File: src/rtl/pdec_pkg.sv
// Shared types, constants and helpers for the sequential priority decoder.
// Optional feature macro: PDEC_ERR_CNT_EN (the package itself does not depend on it).
package pdec_pkg;

    localparam int PCODE_W   = 3;
    localparam int NLINES    = 4;
    localparam int PCODE_MAX = 4;

    // One buffered decode result: the "no line active" marker plus the one-hot line.
    typedef struct packed {
        logic              none;
        logic [NLINES:1]   y;
    } pdec_entry_t;

    // FLUSH is entered on reset and holds off input for one cycle afterwards.
    typedef enum logic {
        FLUSH = 1'b0,
        RUN   = 1'b1
    } pdec_state_t;

    // Codes above PCODE_MAX do not name any request line.
    function automatic logic pdec_is_legal(input logic [PCODE_W-1:0] code);
        return code <= PCODE_W'(PCODE_MAX);
    endfunction

    // Code n selects line n; code 0 means no line is active.
    function automatic pdec_entry_t pdec_decode(input logic [PCODE_W-1:0] code);
        pdec_entry_t e;
        e.none = (code == '0);
        e.y    = '0;
        for (int n = 1; n <= NLINES; n++) begin
            if (code == PCODE_W'(n)) begin
                e.y[n] = 1'b1;
            end
        end
        return e;
    endfunction

endpackage

File: src/rtl/pdec_fifo.sv
// Small synchronous FIFO of decode results. DEPTH must be a power of two so the
// pointers wrap naturally. Synchronous active-high reset empties the buffer.
module pdec_fifo
    import pdec_pkg::*;
#(
    parameter int DEPTH = 2
) (
    input  logic                   clk,
    input  logic                   rst,
    input  logic                   push,
    input  logic                   pop,
    input  pdec_entry_t            din,
    output pdec_entry_t            dout,
    output logic                   full,
    output logic                   empty,
    output logic [$clog2(DEPTH):0] count
);

    localparam int AW = $clog2(DEPTH);
    localparam logic [AW:0] DEPTH_C = (AW+1)'(DEPTH);

    pdec_entry_t   mem [DEPTH];
    logic [AW-1:0] wr_ptr;
    logic [AW-1:0] rd_ptr;
    logic          do_push;
    logic          do_pop;

    assign full    = (count == DEPTH_C);
    assign empty   = (count == '0);
    assign do_push = push && !full;
    assign do_pop  = pop && !empty;
    assign dout    = mem[rd_ptr];

    // Storage array; contents need no reset because occupancy gates their use.
    always_ff @(posedge clk) begin
        if (do_push) begin
            mem[wr_ptr] <= din;
        end
    end

    // Pointers and occupancy; a push and pop on the same edge leave occupancy unchanged.
    always_ff @(posedge clk) begin
        if (rst) begin
            wr_ptr <= '0;
            rd_ptr <= '0;
            count  <= '0;
        end else begin
            if (do_push) begin
                wr_ptr <= wr_ptr + 1'b1;
            end
            if (do_pop) begin
                rd_ptr <= rd_ptr + 1'b1;
            end
            if (do_push && !do_pop) begin
                count <= count + 1'b1;
            end else if (do_pop && !do_push) begin
                count <= count - 1'b1;
            end
        end
    end

endmodule

File: src/rtl/priority_decoder_seq.sv
// Sequential priority-code decoder: takes 3-bit codes over valid/ready, decodes
// legal ones to a one-hot request vector queued in pdec_fifo, flags illegal ones.
// Optional feature macro: PDEC_ERR_CNT_EN adds a saturating illegal-code counter
// output err_cnt, and err becomes (err_cnt != 0).
module priority_decoder_seq
    import pdec_pkg::*;
#(
    parameter int DEPTH = 2
) (
    input  logic               clk,
    input  logic               rst,
    input  logic               in_valid,
    output logic               in_ready,
    input  logic [PCODE_W-1:0] pcode,
    output logic               out_valid,
    input  logic               out_ready,
    output logic [NLINES:1]    y,
    output logic               y_none,
    output logic               err,
`ifdef PDEC_ERR_CNT_EN
    output logic [7:0]         err_cnt,
`endif
    output logic [7:0]         dec_cnt
);

    localparam int CW = $clog2(DEPTH) + 1;
    localparam logic [CW-1:0] DEPTH_C = CW'(DEPTH);

    pdec_state_t   state;
    pdec_entry_t   entry;
    pdec_entry_t   head;
    logic [CW-1:0] occ;
    logic          legal;
    logic          accept;
    logic          push;
    logic          pop;
    logic          full;
    logic          empty;

    assign legal     = pdec_is_legal(pcode);
    assign entry     = pdec_decode(pcode);
    assign in_ready  = (state == RUN) && (occ < DEPTH_C);
    assign accept    = in_valid && in_ready;
    assign push      = accept && legal && !full;
    assign out_valid = !empty;
    assign pop       = out_valid && out_ready;
    assign y         = empty ? '0 : head.y;
    assign y_none    = empty ? 1'b0 : head.none;

    pdec_fifo #(
        .DEPTH (DEPTH)
    ) u_fifo (
        .clk   (clk),
        .rst   (rst),
        .push  (push),
        .pop   (pop),
        .din   (entry),
        .dout  (head),
        .full  (full),
        .empty (empty),
        .count (occ)
    );

    // Control FSM: reset parks in FLUSH, which releases to RUN one cycle later.
    always_ff @(posedge clk) begin
        if (rst) begin
            state <= FLUSH;
        end else begin
            case (state)
                FLUSH:   state <= RUN;
                RUN:     state <= RUN;
                default: state <= FLUSH;
            endcase
        end
    end

    // Count of legal codes decoded, wrapping at 256.
    always_ff @(posedge clk) begin
        if (rst) begin
            dec_cnt <= '0;
        end else if (push) begin
            dec_cnt <= dec_cnt + 8'd1;
        end
    end

`ifdef PDEC_ERR_CNT_EN
    // Saturating count of accepted illegal codes; err follows it being non-zero.
    always_ff @(posedge clk) begin
        if (rst) begin
            err_cnt <= '0;
        end else if (accept && !legal && (err_cnt != 8'hFF)) begin
            err_cnt <= err_cnt + 8'd1;
        end
    end

    assign err = (err_cnt != '0);
`else
    // Sticky illegal-code flag, cleared only by reset.
    always_ff @(posedge clk) begin
        if (rst) begin
            err <= 1'b0;
        end else if (accept && !legal) begin
            err <= 1'b1;
        end
    end
`endif

endmodule

File: config.mk
export PLATFORM = ihp-sg13g2
export DESIGN_NAME = priority_decoder_seq
export DESIGN_NICKNAME = d
export VERILOG_FILES = /design/src/rtl/pdec_pkg.sv /design/src/rtl/pdec_fifo.sv /design/src/rtl/priority_decoder_seq.sv
export SDC_FILE = /design/constraint.sdc
export NUM_CORES = 1
export LEC_CHECK = 0
export BUFFER_PORTS_ARGS = -buffer_cell sg13g2_buf_2
export CAP_MARGIN = 20
export CORE_AREA = 18 18 92 95
export CTS_BUF_LIST = sg13g2_buf_4 sg13g2_buf_8
export DETAILED_ROUTE_END_ITERATION = 8
export DIE_AREA = 0 0 110 113
export SYNTH_ARGS = -nofsm -noshare
export SYNTH_HDL_FRONTEND = slang
export SYNTH_SLANG_ARGS = --single-unit
File: constraint.sdc
create_clock -name clk -period 1.7 [get_ports clk]
set_clock_uncertainty 0.05 [all_clocks]
set_input_delay 0.17 -clock clk [delete_from_list [all_inputs] [get_ports clk]]
set_output_delay 0.17 -clock clk [all_outputs]
set_load 0.03 [all_outputs]
# == Yosys cells after proc, flatten, opt, wreduce, memory -nomap -nowiden ==
# Memory sizes are Yosys's and may differ from the RTL's. A register that Yosys moved wholly into a read port is not among the register bits.
# Cells that the tools add are included.
# word_totals
reg_bits,14
mem_bits_rw,10
out_inout_bits,16
wordCells,50
memories,1
# op_classes
add_sub_neg,5
magnitude_cmp,2
eq_ne,5
n_mux,13
n_reduce_logical,18
# mem_list
name,depth,word_bits,read_ports,rd_clocked_by_memory_dff,write_ports,line,source
u_fifo.mem,2,5,1,1,1,pdec_fifo.sv:22,pdec_entry_t mem [DEPTH];
# op_table
cell,n
logical AND 1 bit,10
two-way mux 1 bit,10
adder 8 x 1 -> 8 bit (second input constant),1
equality test 3 x 2 -> 1 bit (second input constant),2
logical NOT 1 bit,5
two-way mux 2 bit,2
two-way mux 4 bit,1
equality test 3 x 1 -> 1 bit (second input constant),1
equality test 3 bit (second input constant),1
less-or-equal comparator 3 bit (second input constant),1
logical NOT 3 bit,1
adder 1 bit (second input constant),2
adder 2 x 1 -> 2 bit (second input constant),1
equality test 2 bit (second input constant),1
logical NOT 2 bit,1
< comparator 2 bit (second input constant),1
nonzero test 2 bit,1
subtractor 2 x 1 -> 2 bit (second input constant),1

# == Depth between registers and ports, before layout ==
# depth
depth_word,10
ltp_mapped,5
depth_no_buf,4

# == Modules after synthesis ==
# From an unflattened synthesis, not the netlist that was laid out.
# unflattened
hier_cells,123
area_unflattened_um2,2297.0
# by_module_without_submodules
module,instances,cells_per_inst,area_per_inst_um2
pdec_fifo,1,56,1270.1
priority_decoder_seq,1,67,1027.0

# == Worst setup path before layout ==
# OpenSTA, ideal clock, no wires.
# synth_timing
path_type,input to register
from,input port pcode[0]
to,register dec_cnt[6]
setup_ps,118
t_arrival_ps,906
required_time_ps,1532
slack_ps,626
stages,4
path_buffers,0
cell_sequence,o21ai_1 -> nor2b_2 -> nand4_1 -> mux2_1
# synth_via
elab_chain_len,3
# synth_rtl
item,line,source
from (decl),priority_decoder_seq.sv:14,"input logic [PCODE_W-1:0] pcode,"
less-or-equal comparator 3 bit,pdec_pkg.sv:23,return code <= PCODE_W'(PCODE_MAX);
logical AND 1 bit (2 in series),priority_decoder_seq.sv:44,assign push = accept && legal && !full;
to (signal assigned),priority_decoder_seq.sv:82,dec_cnt <= dec_cnt + 8'd1;
to (decl),priority_decoder_seq.sv:23,output logic [7:0] dec_cnt
# Every way passes these cells.
# A chain may end at the register's enable or synchronous reset.

# == Worst setup path in the final report ==
# layout_timing
from,register u_fifo.count[1]
to,output port y[1] (netlist name)
# layout_via
elab_chain_len,2
# layout_rtl
item,line,source
from (decl),pdec_fifo.sv:16,output logic [$clog2(DEPTH):0] count
from (signal assigned),pdec_fifo.sv:55,count <= count + 1'b1;
from (signal assigned),pdec_fifo.sv:57,count <= count - 1'b1;
logical NOT 2 bit,pdec_fifo.sv:29,assign empty = (count == '0);
two-way mux 4 bit,priority_decoder_seq.sv:47,assign y = empty ? '0 : head.y;
to (decl),priority_decoder_seq.sv:17,"output logic [NLINES:1] y,"
# Every way passes these cells.

==> flow_summary.toml <==
[setup_path]
rrSetupSlack_ns = 0.64
worstSetupStartpoint = "u_fifo.count[1]"
r2r-start = "u_fifo.count[1]"
required_ns = 1.48
arrival_ns = 0.95
rr_worst_depth = 4
cp-end-kind = "output port"
path_class = "reg2out"
crit_end = "y[1]"
worstPathMaxFanout = 7
start_kind = "flop"
regToRegEndpoint = "dec_cnt[4]"

[detailed_routing]
post-route-drc-count = 0
vias_per_cell = 5.16
vias = 944
drt-pass1-iter-count = 3
wl_um = 3770
drt_iter0_drc = 30
routedWlPerCell_um = 20.6
drtAntennaViolNets = 0

[clock_network]
numCtsBuffers = 5
insertion_delay_ns = 0.19
cts_max_path_buffers = 2
postCtsSetupBuffers = 0
ctsHtreeMaxLevel = 2
tritoncts = "built"
clock_sinks = 25
clk_pin_slew_worst_paths_ns = 0.05
cts_hold_buffers = 0
clockRootBuffer = "buf_4"
cts_resized = 0

[cells_and_area]
final_cell_area_um2 = 2700
fin_nets = 189
syn2layout_area_growth_pct = 21.1
mostFrequentLayoutCells = "dfrbpq_1 (25), tiehi (25), buf_2 (22)"
fillers = 332
diodes = 0
finish.utilization_pct = 48.6
drive_gt1_share_pct = 15.8

[sta]
final_max_slew_viol_count = 0
maxSlewHeadroom_pct = 85.3
period_share_pct = 68.7
finalCriticalPeriod_ns = 1.17
clock.fmax_ghz = 0.856
fanout_violations = 0
rsz0062_at_grt = "false"
hold_viol_final = 0
finalSetupViolCount = 0
tightest_slew_ns = 0.369
setup_tns_ns = 0

[yosys]
syn-cell-area_um2 = 2230
ys_warn_count = 1
ys_seq_area_share_pct = 55.0
synth_seq_cells = 25
synth_cell_type_count = 22
synthCells = 128
syn_area_per_cell_um2 = 17.4

[placement]
placed_cell_area_um2 = 2610
io_buffers = 22
dp.final_hpwl_um = 2920
finalWeightedCongestion = 0.497

[grt]
grt_usage_pct = 4.61
grt_max_degree = 9
grt-ovfl-total = 0
grt_pass1_vias = 951
grt_pass1_wl_um = 6140
antenna_found_initial = 0

[die]
core_um2 = 5550
fp.dieArea_um2 = 12400
die_h_um = 113
n_tap_cell = 0
fp-row-count = 20
die_x_um = 110
pin_count = 23
initial_core_util_pct = 40.1

[flow_run]
max-cap-violations = 0

[hold_path]
hp-class = "in2reg"

[power]
power.leakage_nw = 188
cellPowerDensity_nw_per_um2 = 436
ir_worst_vdd_v = 0.00486
p_total_w = 0.00118

[outcome]
status = "completed"
==> final cells by class <==
class                           count  area [um2]  share of cell area (%)
Sequential cell                    25        1220                    45.4
Multi-Input combinational cell     88         911                    33.8
Timing Repair Buffer               27         236                    8.75
Tie cell                           25         181                    6.73
Clock buffer                        5        72.6                    2.69
Inverter                           10        54.4                    2.02
Clock inverter                      3        16.3                   0.606
==> flip-flops by register name, summed over array words and instances, names as in the netlist, named ones only <==
name and count:
u_fifo.count 2, u_fifo.wr_ptr 1, err 1, u_fifo.rd_ptr 1, state 1, u_fifo.mem 10, dec_cnt 8
==> power by group <==
group          switching, W  internal [W]
clock              0.000134      0.000114
combinational     0.0000458     0.0000345
sequential        0.0000123      0.000835
==> cells by family (layout without fill, tap and decap cells) <==
group           after synthesis  after routing  share of synthesized area (%)
simple gates                 54             54                           22.4
compound gates               21             21                           8.56
xor+xnor                      4              4                           2.61
buf+inv                      14             45                           3.75
mux                           9              9                           7.33
flops                        25             25                           55.0
other cells                   1             25                          0.326
==> worst min-delay path by stage <==
stage                     start          endpoint  slack (ns)  cells after the start
2_1_floorplan               rst        dec_cnt[1]        0.17                      1
3_3_place_gp   u_fifo.mem[0][3]  u_fifo.mem[0][3]        0.23                      2
3_5_place_dp   u_fifo.mem[1][3]  u_fifo.mem[1][3]        0.23                      2
4_1_cts                     rst        dec_cnt[7]        0.06                      2
5_1_grt                     rst        dec_cnt[7]        0.06                      2
6_report                    rst        dec_cnt[7]        0.07                      2
==> through the flow <==
stage               setup slack (ns)  std cells  hold WS (ns)
floorplan                      0.626        152         0.173
global placement               0.445        175         0.226
detailed placement             0.420        175         0.231
CTS                            0.481        183        0.0605
global route                   0.405        183        0.0639
finish                         0.531        183        0.0683
==> layer usage <==
layer | share of wire [%] | track usage (%) | wire [um]
Metal2 | 59 | 12.8 | 2210
Metal3 | 41 | 6.59 | 1560
Metal4 | 0 | 0 | 0
Metal5 | 0 | 0 | 0
==> worst max-delay path, stage by stage, from the launching register on <==
cell and delay, ns:
dfrbpq_1 0.23, nor2_1 0.30, a21oi_1 0.09, buf_2 0.14
==> synth_stat cells <==
cell	n	area share, %
tiehi	1	0.33
nand3_1	3	1.2
nand2b_1	6	2.4
buf_1	4	1.3
mux2_1	9	7.3
nor2b_2	1	0.57
nand2b_2	1	0.65
and4_1	1	0.65
nand3b_1	3	1.7
nand4_1	6	2.9
nor3_1	2	0.81
o21ai_1	9	3.7
nor2_1	12	3.9
and2_1	4	1.6
a21oi_1	12	4.9
dfrbpq_1	25	55
nand2_1	9	2.9
xor2_1	1	0.65
inv_1	10	2.4
nor2b_1	3	1.2
xnor2_1	3	2.0
or3_1	3	1.7
No activity file was read; power rests on OpenSTA's default activity.
